**src/rtl/red_seq_ctrl.sv**
```systemverilog
// red_seq_ctrl: multi-cycle byte-reduction sequencer sharing one SLICE_W-bit adder slice.
// Optional abort input enabled by defining RED_SEQ_FLUSH_EN.
module red_seq_ctrl #(
  parameter int SLICE_W = 4
) (
  input  logic        clk,
  input  logic        rst_n,
  input  logic        start,
  input  logic [15:0] A,
  input  logic [15:0] B,
`ifdef RED_SEQ_FLUSH_EN
  input  logic        flush,
`endif
  output logic        busy,
  output logic        done,
  output logic [15:0] Out
);
  if (SLICE_W != 4 && SLICE_W != 2) begin : g_bad_w
    $error("red_seq_ctrl: SLICE_W must be 4 or 2");
  end
  typedef enum logic [2:0] {IDLE, UPPER, LOWER, FINAL, DONE} state_t;
  localparam logic [2:0] HALF_N = 3'(8 / SLICE_W);
  localparam logic [2:0] FULL_N = 3'(12 / SLICE_W);
  state_t state_q, state_d;
  logic [2:0] cnt_q, cnt_d;
  logic carry_q, carry_d;
  logic [15:0] a_q, a_d, b_q, b_d, out_q, out_d;
  logic [8:0] u_q, u_d, l_q, l_d;
  logic [12:0] f_q, f_d;
  logic [11:0] xa, xb;
  logic [3:0] base;
  logic [SLICE_W-1:0] sa, sb, s;
  logic cin, cout, last, flush_w;
`ifdef RED_SEQ_FLUSH_EN
  assign flush_w = flush;
`else
  assign flush_w = 1'b0;
`endif
  always_ff @(posedge clk or negedge rst_n) begin
    if (!rst_n) begin
      state_q <= IDLE;
      cnt_q   <= '0;
      carry_q <= 1'b0;
      a_q     <= '0;
      b_q     <= '0;
      u_q     <= '0;
      l_q     <= '0;
      f_q     <= '0;
      out_q   <= '0;
    end else begin
      state_q <= state_d;
      cnt_q   <= cnt_d;
      carry_q <= carry_d;
      a_q     <= a_d;
      b_q     <= b_d;
      u_q     <= u_d;
      l_q     <= l_d;
      f_q     <= f_d;
      out_q   <= out_d;
    end
  end
  // The final phase adds U and L sign-extended from bit 8 to 12 bits.
  always_comb begin
    xa = state_q == UPPER ? {4'h0, a_q[15:8]} : state_q == LOWER ? {4'h0, a_q[7:0]} : {{3{u_q[8]}}, u_q};
    xb = state_q == UPPER ? {4'h0, b_q[15:8]} : state_q == LOWER ? {4'h0, b_q[7:0]} : {{3{l_q[8]}}, l_q};
    base = 4'(cnt_q) * 4'(SLICE_W);
    sa = xa[base +: SLICE_W];
    sb = xb[base +: SLICE_W];
    cin = (cnt_q != 3'd0) & carry_q;
    {cout, s} = {1'b0, sa} + {1'b0, sb} + {{SLICE_W{1'b0}}, cin};
    last = cnt_q == (state_q == FINAL ? FULL_N - 3'd1 : HALF_N - 3'd1);
    state_d = state_q;
    cnt_d = cnt_q;
    carry_d = carry_q;
    a_d = a_q;
    b_d = b_q;
    u_d = u_q;
    l_d = l_q;
    f_d = f_q;
    out_d = out_q;
    if (flush_w) begin
      state_d = IDLE;
      cnt_d = '0;
      carry_d = 1'b0;
    end else if (state_q == IDLE || state_q == DONE) begin
      state_d = start ? UPPER : IDLE;
      cnt_d = '0;
      carry_d = 1'b0;
      a_d = start ? A : a_q;
      b_d = start ? B : b_q;
    end else begin
      cnt_d = last ? 3'd0 : cnt_q + 3'd1;
      carry_d = cout;
      if (state_q == UPPER) begin
        u_d[base +: SLICE_W] = s;
        u_d[8] = last ? cout : u_q[8];
      end
      if (state_q == LOWER) begin
        l_d[base +: SLICE_W] = s;
        l_d[8] = last ? cout : l_q[8];
      end
      if (state_q == FINAL) begin
        f_d[base +: SLICE_W] = s;
        f_d[12] = last ? cout : f_q[12];
        out_d = last ? {{3{f_d[12]}}, f_d} : out_q;
      end
      state_d = !last ? state_q : state_q == UPPER ? LOWER : state_q == LOWER ? FINAL : DONE;
    end
  end
  always_comb begin
    busy = state_q == UPPER || state_q == LOWER || state_q == FINAL;
    done = state_q == DONE;
    Out = out_q;
  end
endmodule
```
**config.mk**
```make
export PLATFORM = asap7
export DESIGN_NAME = red_seq_ctrl
export DESIGN_NICKNAME = d
export VERILOG_FILES = /design/src/rtl/red_seq_ctrl.sv
export SDC_FILE = /design/constraint.sdc
export NUM_CORES = 1
export LEC_CHECK = 0
export BUFFER_PORTS_ARGS = -buffer_cell BUFx2_ASAP7_75t_R
export CORE_MARGIN = 1.5
export CORE_UTILIZATION = 37
export CORNER = BC
export CTS_CLUSTER_DIAMETER = 40
export CTS_CLUSTER_SIZE = 14
export DETAILED_ROUTE_END_ITERATION = 10
export SYNTH_ARGS = -nofsm -noshare
export SYNTH_HDL_FRONTEND = slang
export SYNTH_SLANG_ARGS = --single-unit
```
**constraint.sdc**
```tcl
# times in ps, capacitances in fF
create_clock -name clk -period 380 [get_ports clk]
set_input_delay 57 -clock clk [delete_from_list [all_inputs] [get_ports clk]]
set_output_delay 57 -clock clk [all_outputs]
set_load 2 [all_outputs]
```
* Yosys cells after proc, flatten, opt, wreduce, memory -nomap -nowiden
Index checks and enable logic that the tools add are counted.
** Operators by class
- Shift-type cells :: 6
- Reduce and logical (&&, ||, !) cells :: 13
- Eq/ne operators :: 5
- Mux-type cells :: 17
- Bitwise gates (word level) :: 2
- Add/subtract/negate cells :: 4
** Operators by type and width (number)
- 12-bit two-way mux :: 4
- 12-bit by 5-bit variable part select with 4-bit output :: 2
- 9-bit bitwise mux :: 2
- 3-bit two-way mux :: 6
- 13-bit bitwise mux :: 1
- 4-bit by 6-bit variable shift with 13-bit output (first input constant) :: 1
- 4-bit by 6-bit variable part select with 13-bit output :: 1
- 3-bit AND reduction :: 3
- 4-bit by 6-bit variable shift with 9-bit output (first input constant) :: 1
- 4-bit by 6-bit variable part select with 9-bit output :: 1
- 2-bit AND reduction :: 4
- 3-bit by 2-bit == test with 1-bit output (second input constant) :: 2
- 4-bit negator with 6-bit output :: 1
- 4-bit by 4-bit adder with 5-bit output :: 1
- 5-bit by 1-bit adder with 5-bit output :: 1
- 3-bit by 1-bit adder with 3-bit output (second input constant) :: 1
- 3-bit by 1-bit == test with 1-bit output (second input constant) :: 1
- 3-bit by 2-bit == test with 1-bit output :: 1
- 3-bit == test (second input constant) :: 1
- 3-bit zero test :: 1
- 1-bit logical OR :: 3
- 1-bit two-way mux :: 3
- 3-bit nonzero test :: 1
- 2-bit two-way mux :: 1
- 3 further kinds :: 3
** Storage, ports and cells
- Output and inout bits :: 18
- Logic and storage cells :: 58
- Bits of input ports :: 35
- Flip-flop bits (word level) :: 83

* Logic depth before layout (Yosys ltp)
Gate-level depths: netlist (run 1).
- Depth after elaboration :: 8
- Depth in mapped cells :: 14
- Mapped depth without buffers :: 12

* Least setup slack after synthesis (run 1)
OpenSTA, ideal clock, no wires.
- Path type :: reg-to-reg
- From :: register state_q[1]
- To :: register out_q[10], in the netlist Out[10]
- Path slack :: 41.4 ps
- Period minus slack after synthesis :: 338.6 ps
- Setup time :: 5.4 ps
- Stages on the path, launching flop included :: 12
- Data arrival time :: 333.2 ps
- Buffers on the path :: 2
- Path through :: DFFASRHQNx1 INVx2 BUFx3 BUFx2 AND3x1 AO21x1 OAI22x1 AO21x1 FAx1 FAx1 AND2x2 AO21x1
** On the way
- Longest elaborated chain between the ends :: 8
- Elaborated cells on any way between the ends :: 20
- Those cells by class :: 2 x add/sub; 5 x eq/ne; 3 x shift; 6 x mux; 1 x bitwise; 3 x reduce/logical
** Ends and longest elaborated chain
- start: declaration :: line 24 : state_t state_q, state_d;
- start signal: assignment :: line 51 : state_q <= state_d;
- 3-bit by 2-bit == test with 1-bit output :: line 64, 65
- 12-bit two-way mux (on tied branches) (2 in a row) :: line 64, 65
- 12-bit by 5-bit variable part select with 4-bit output (on tied branches) :: line 67, 68
- 4-bit by 4-bit adder with 5-bit output :: line 70 : {cout, s} = {1'b0, sa} + {1'b0, sb} + {{SLICE_W{1'b0}}, cin};
- 5-bit by 1-bit adder with 5-bit output :: line 70
- 4-bit by 6-bit variable part select with 13-bit output :: line 103 : f_d[base +: SLICE_W] = s;
- 13-bit bitwise mux :: line 103
- end signal: assignment :: line 59 : out_q <= out_d;
- end: declaration :: line 27 : logic [15:0] a_q, a_d, b_q, b_d, out_q, out_d;
Parallel ways exist; a longest one is shown, timed or not.
A chain may end at the register's enable or synchronous reset.

* Worst setup path in the final report (run 1)
- From :: register state_q[1]
- To :: register Out[12] (netlist name)
** On the way
- Longest elaborated chain between the ends :: 7
- Elaborated cells on any way between the ends :: 19
- Those cells by class :: 2 x add/sub; 5 x eq/ne; 2 x shift; 6 x mux; 1 x bitwise; 3 x reduce/logical
** Ends and longest elaborated chain
- 3-bit by 2-bit == test with 1-bit output :: line 64, 65
- 12-bit two-way mux (on tied branches) (2 in a row) :: line 64, 65
- 12-bit by 5-bit variable part select with 4-bit output (on tied branches) :: line 67, 68
- 4-bit by 4-bit adder with 5-bit output :: line 70
- 5-bit by 1-bit adder with 5-bit output :: line 70
- 1-bit two-way mux :: line 104 : f_d[12] = last ? cout : f_q[12];
Parallel ways exist; a longest one is shown, timed or not.

==> results of run 1 <==
-- cells by family after synthesis --
logic type	count (synthesis)
AND/OR/NAND/NOR	120
XOR/XNOR	5
adder cells (fa/ha/maj)	6
other	1
AO/OA/AOI/OAI	126
buffers and inverters	49
flip-flops	78
-- worst max-delay path: stages, from the launching register on --
cell	delay (ps)
DFFASRHQNx1	66
INVx2	28
NAND2x1	20
AO21x1	21
OAI22x1	10
AO21x1	21
FAx1	24
FAx1	29
INVx1	9
MAJx2	21
MAJx2	25
AND2x2	19
AOI21x1	9
-- cell usage in the layout (no fill, tap or decap), types with 3 or more instances in the layout --
| cell | netlist | layout |
|---|---|---|
| AO21x1 | 45 | 45 |
| AOI21x1 | 9 | 9 |
| BUFx4 | 0 | 9 |
| OA22x2 | 11 | 11 |
| OA21x2 | 40 | 40 |
| OA221x2 | 4 | 4 |
| OR3x1 | 3 | 3 |
| AND5x1 | 4 | 4 |
| INVx1 | 19 | 19 |
| INVx2 | 3 | 3 |
| TIEHIx1 | 1 | 78 |
| MAJx2 | 4 | 4 |
| OAI21x1 | 3 | 3 |
| AND3x1 | 20 | 19 |
| OAI22x1 | 3 | 3 |
| NOR2x1 | 31 | 31 |
| NAND2x1 | 43 | 43 |
| AO32x1 | 4 | 4 |
| AND2x2 | 12 | 12 |
| BUFx2 | 21 | 55 |
| DFFASRHQNx1 | 78 | 78 |
| BUFx3 | 3 | 17 |
-- where the power goes --
part | internal [mW] | leakage, nW | switching (mW)
Sequential | 0.545 | 9.17 | 0.138
Combinational | 0.601 | 21.9 | 0.631
Clock | 0.0993 | 1.33 | 0.108
Total | 1.25 | 32.4 | 0.877
-- final timing paths --
path / start / slack (ps) / to
setup / recovery: state_q[1] / 60 / Out[12]
hold / removal: B[3] / 19 / b_q[3]
setup reg to reg: state_q[1] / 60 / Out[12]
hold reg to reg: Out[0] / 40 / Out[0]
max in group asynchronous: rst_n / 269 / a_q[8]
min in group asynchronous: rst_n / 24 / Out[2]
-- sequential cells by signal (all words and copies together) (netlist names) --
name / count
Out: 13
a_q: 16
b_q: 16
carry_q: 1
cnt_q: 3
f_q: 8
l_q: 9
state_q: 3
u_q: 9
-- routing by layer --
metal	track usage	wire [microns]	up-vias
M1	-	-	1497
M2	0.152	530	2325
M3	0.117	578	205
M4	0.0207	88	30
M5	0.0194	35	0
M6	0	0	0
M7	0	0	-
-- layout make-up --
type,count,share of cell area
Tie cell,78,0.0485
Inverter,22,0.0143
Sequential cell,78,0.420
Multi-Input combinational cell,257,0.377
Clock inverter,2,0.00249
Clock buffer,14,0.0220
Tap cell,92,0.0381
Timing Repair Buffer,70,0.0771
-- what timing repair did --
| action | CTS | global route |
|---|---|---|
| hold buffers | 0 | 0 |
| endpoints found under the setup margin | 0 | 3 |
| setup buffers | 0 | 1 |
==> flow_metrics.py, run 1 <==
metrics = {
    "run_status": {
        "status": "finished, final reports clean",
    },
    "timing": {
        "setup_ws_ps": 60.2,
        "finClkSkew_ps": 3.13,
        "rsz0062_at_grt": "false",
        "period_share": 0.842,
        "holdWs_ps": 19.1,
        "maxSlewHeadroom": 0.564,
        "min_period_ps": 320,
        "finalSetupViolCount": 0,
        "tightest_slew_ps": 139,
        "fmax_ghz": 3.13,
        "tns_ps": 0,
        "hold_violations": 0,
        "report.final.slew_viol_count": 0,
    },
    "final_layout": {
        "finish.utilization": 0.448,
        "regArea_sq_um": 29.6,
        "n_antenna_cell": 0,
        "final_layout_size_suffix_gt1_frac": 0.336,
        "final_cells": 613,
        "multiInputGateArea_sq_um": 26.6,
        "fillers": 797,
        "area_delta_synth_final_pct": 18.5,
        "nets": 553,
        "final_area_sq_um": 70.4,
    },
    "clocking": {
        "cts_sinks": 78,
        "cts_tree": "done",
        "insertion_delay_ps": 48,
        "root_buffer": "BUFx4",
        "path_clk_slew_ps": 18,
        "clk_path_buf_depth": 2,
        "cts_resized": 0,
        "h-tree-depth": 3,
        "cts_made_buffers": 9,
    },
    "grt": {
        "overflow": 0,
        "grt_pass1_wl_microns": 1950,
        "grt_start_max_net_pins": 42,
        "grt_use_total": 0.0631,
        "first_global_vias": 3670,
    },
    "synth": {
        "ys_types": 38,
        "synth_comb_area_leader": "compound AO/OA/AOI/OAI gates",
        "synth-simple-area-share": 0.182,
        "ys_ff_latch": 78,
        "syn_inst": 385,
        "synth_top_cell_area_share": 0.498,
        "synth_adder_area_share": 0.0157,
        "ys.warnings.count": 1,
        "netlist_top_cells_count": "DFFASRHQNx1 (78), AO21x1 (45), NAND2x1 (43)",
        "synthArstFlopShare": 1.00,
        "synth-compound-area-share": 0.235,
        "syn_area_sq_um": 59.4,
        "synth_area_leaders": "DFFASRHQNx1 (50%), OA21x2 (6.9%), AO21x1 (6.6%)",
        "synth.avg_cell_area_sq_um": 0.154,
        "synth-main-ff-cell": "DFFASRHQNx1",
        "yosysMostFrequentCell": "DFFASRHQNx1",
        "synth_xor_area_frac": 0.0140,
        "yosysTopAreaCell": "DFFASRHQNx1",
        "yosysSeqAreaShare": 0.498,
    },
    "worst_setup_path": {
        "critPathLaunchType": "flop",
        "crit_arrival_ps": 354,
        "critPathMaxFanout": 10,
        "crit_required_ps": 414,
        "cp-end-kind": "flop",
        "r2r_cells": 12,
        "crit_type": "flop to flop",
    },
    "place": {
        "place_area_sq_um": 68.6,
        "gp_congestion": 0.572,
        "dpl.cell_count": 596,
        "place_ws_ps": 16.8,
        "dp_hpwl_microns": 931,
        "portBuffers": 52,
    },
    "pwr": {
        "p_leak_nw": 32.4,
        "peakVddDrop_uv": 5730,
        "power_density_nw_per_um2": 30200,
        "power.total_mw": 2.12,
    },
    "die": {
        "initial_core_util": 0.378,
        "fp.coreArea_sq_um": 157,
        "die_x_microns": 15.7,
        "die_h_microns": 15.7,
        "dieArea_sq_um": 246,
        "num_rows": 46,
        "ios": 53,
    },
    "route": {
        "drc": 0,
        "wirelength_microns": 1230,
        "viasPerCell": 6.62,
        "dr.first_iter.drc_count": 122,
        "post_drt_wl_per_cell_microns": 2.01,
        "vias": 4057,
        "postRouteAntennaNets": 0,
        "firstDrtPassIters": 3,
    },
    "worst_hold_path": {
        "holdPathStages": 2,
        "hp-class": "primary input to flop",
    },
    "job": {
        "drv_cap": 0,
    },
}
(Power assumes the default switching activity.)
==> inputs of run 2 (changes only) <==
Clock period 380 ps to 300 ps, I/O delays scaled along.
==> flow_metrics.py, run 2 (synthesis results as in run 1) <==
metrics = {
    "route": {
        "vias": 4028,
        "postRouteAntennaNets": 0,
        "dr.first_iter.drc_count": 115,
        "wirelength_microns": 1250,
        "drc": 0,
        "firstDrtPassIters": 4,
        "viasPerCell": 6.35,
        "post_drt_wl_per_cell_microns": 1.97,
    },
    "clocking": {
        "h-tree-depth": 3,
        "cts_tree": "done",
        "cts_hold_buffers": 0,
        "root_buffer": "BUFx4",
        "path_clk_slew_ps": 19,
        "clk_path_buf_depth": 2,
        "cts_sinks": 78,
        "cts_made_buffers": 9,
        "insertion_delay_ps": 49,
    },
    "timing": {
        "report.final.slew_viol_count": 0,
        "tightest_slew_ps": 140,
        "min_period_ps": 298,
        "rsz0062_at_grt": "true",
        "finClkSkew_ps": 3.09,
        "setup_ws_ps": 2.46,
        "finalSetupViolCount": 0,
        "hold_violations": 0,
        "fmax_ghz": 3.36,
        "maxSlewHeadroom": 0.563,
        "period_share": 0.992,
    },
    "run_status": {
        "status": "finished, final reports clean",
    },
    "final_layout": {
        "fillers": 793,
        "nets": 574,
        "area_delta_synth_final_pct": 23.1,
        "final_area_sq_um": 73.1,
        "final_layout_size_suffix_gt1_frac": 0.365,
        "n_antenna_cell": 0,
        "final_cell_mix": "DFFASRHQNx1 (78), TIEHIx1 (78), BUFx2 (53)",
    },
    "worst_setup_path": {
        "cp-end-kind": "flop",
        "critPathLaunchType": "flop",
        "critPathMaxFanout": 4,
        "crit_family": "compound AO/OA/AOI/OAI gates",
        "rrSetupSlack_ps": 2,
        "cpMostUsedCell": "FAx1",
        "crit_type": "flop to flop",
        "cpPeakStageDelay_ps": 50,
        "crit_required_ps": 335,
        "crit_arrival_ps": 332,
        "slowest_stage": "FAx1",
        "path_cells": "BUFx6f > XOR2x1 > AO211x2 > OA22x2 > OAI21x1 > AO21x2 > FAx1 > FAx1 > BUFx3 > AND2x2 > AO21x1",
        "critical_path_buf_inv_count": 2,
    },
    "pwr": {
        "net-switching-power_mw": 1.15,
        "peakVddDrop_uv": 10900,
        "swShare": 0.401,
        "seq_power_share": 0.294,
        "p_leak_nw": 35.2,
        "combPwrFrac": 0.612,
        "clkPwrFrac": 0.094,
        "internal_power_mw": 1.72,
        "power_density_nw_per_um2": 39300,
    },
    "place": {
        "dp_hpwl_microns": 920,
        "place_ws_ps": 0.977,
        "portBuffers": 52,
        "gp_congestion": 0.568,
        "place_area_sq_um": 69.1,
    },
    "die": {
        "ios": 53,
        "fp.coreArea_sq_um": 157,
        "dieArea_sq_um": 246,
        "num_rows": 46,
        "die_x_microns": 15.7,
        "die_h_microns": 15.7,
        "initial_core_util": 0.378,
    },
    "grt": {
        "grt_pass1_wl_microns": 1930,
        "grt_use_total": 0.0623,
        "grt_start_max_net_pins": 62,
        "overflow": 0,
        "first_global_vias": 3675,
    },
    "worst_hold_path": {
        "hp-class": "primary input to flop",
    },
    "job": {
        "drv_cap": 0,
    },
}
[run 2: cell types whose count changed in the layout (fill, tap and decap cells not counted), moves of 2 or more]
cell    previous run  this run
AND2x4             1         3
BUFx3             17        29
BUFx2             55        53
BUFx6f             1         8
AND2x2            12        10
INVx4              0         4
[run 2: per-layer routing]
| metal | GRT usage | wire [microns] |
|---|---|---|
| M2 | 0.144 | 527 |
| M6 | 0 | 0 |
| M5 | 0.0149 | 31 |
| M3 | 0.120 | 599 |
| M4 | 0.0250 | 91 |
| M7 | 0 | 0 |
[run 2: per-stage QoR]
stage / std cells / utilization / hold slack (ps) / power [mW] / setup TNS [ps]
2_1_floorplan: 462 / - / 28.1 / 2.18 / -182
3_3_place_gp: 599 / 0.440 / 39.4 / 2.47 / 0
3_5_place_dp: 599 / 0.440 / 40.1 / 2.48 / 0
4_1_cts: 624 / 0.458 / 5.82 / 2.79 / 0
5_1_grt: 634 / 0.466 / 3.58 / 2.97 / -3.51
6_report: 634 / 0.466 / 6.74 / 2.88 / 0
[run 2: layout make-up]
type                            count  area, sq um  area share
Clock buffer                       12         1.46      0.0199
Clock inverter                      4        0.335     0.00459
Inverter                           22         1.04      0.0142
Multi-Input combinational cell    257         26.8       0.366
Sequential cell                    78         29.6       0.404
Tap cell                           92         2.68      0.0367
Tie cell                           78         3.41      0.0467
Timing Repair Buffer               91         7.86       0.107
[run 2: worst reg2reg max path, stage by stage, from the launching register on]
cell	delay, ps
DFFASRHQNx1	49
BUFx6f	17
XOR2x1	15
AO211x2	25
OA22x2	19
OAI21x1	8
AO21x2	21
FAx1	28
FAx1	50
BUFx3	22
AND2x2	17
AO21x1	13
[run 2: path summary, 6_finish.rpt]
path                            start  endpoint  cells past startpoint
min in group asynchronous       rst_n    Out[2]                      1
max                        state_q[0]   Out[11]                     11
min                              B[3]    b_q[3]                      2
min reg2reg                   Out[12]   Out[12]                      1
max reg2reg                state_q[0]   Out[11]                     11
max in group asynchronous       rst_n    a_q[8]                      2
[run 2: repair_timing]
| item | 4_1_cts | 5_1_grt |
|---|---|---|
| cloned | 0 | 1 |
| endpoints found under the hold margin | 0 | 0 |
| setup buffers | 9 | 9 |
| gates resized for setup | 3 | 6 |
| pin swaps | 3 | 7 |
| setup endpoints to repair | 5 | 7 |
[run 2: power groups by stage]
| stage | clock network (mW) | registers [mW] | logic, mW |
|---|---|---|---|
| 2_1_floorplan | 0 | 0.830 | 1.34 |
| 6_report | 0.271 | 0.846 | 1.76 |
| 3_5_place_dp | 0 | 0.860 | 1.62 |
| 5_1_grt | 0.285 | 0.858 | 1.83 |
| 4_1_cts | 0.275 | 0.848 | 1.67 |
| 3_3_place_gp | 0 | 0.860 | 1.61 |
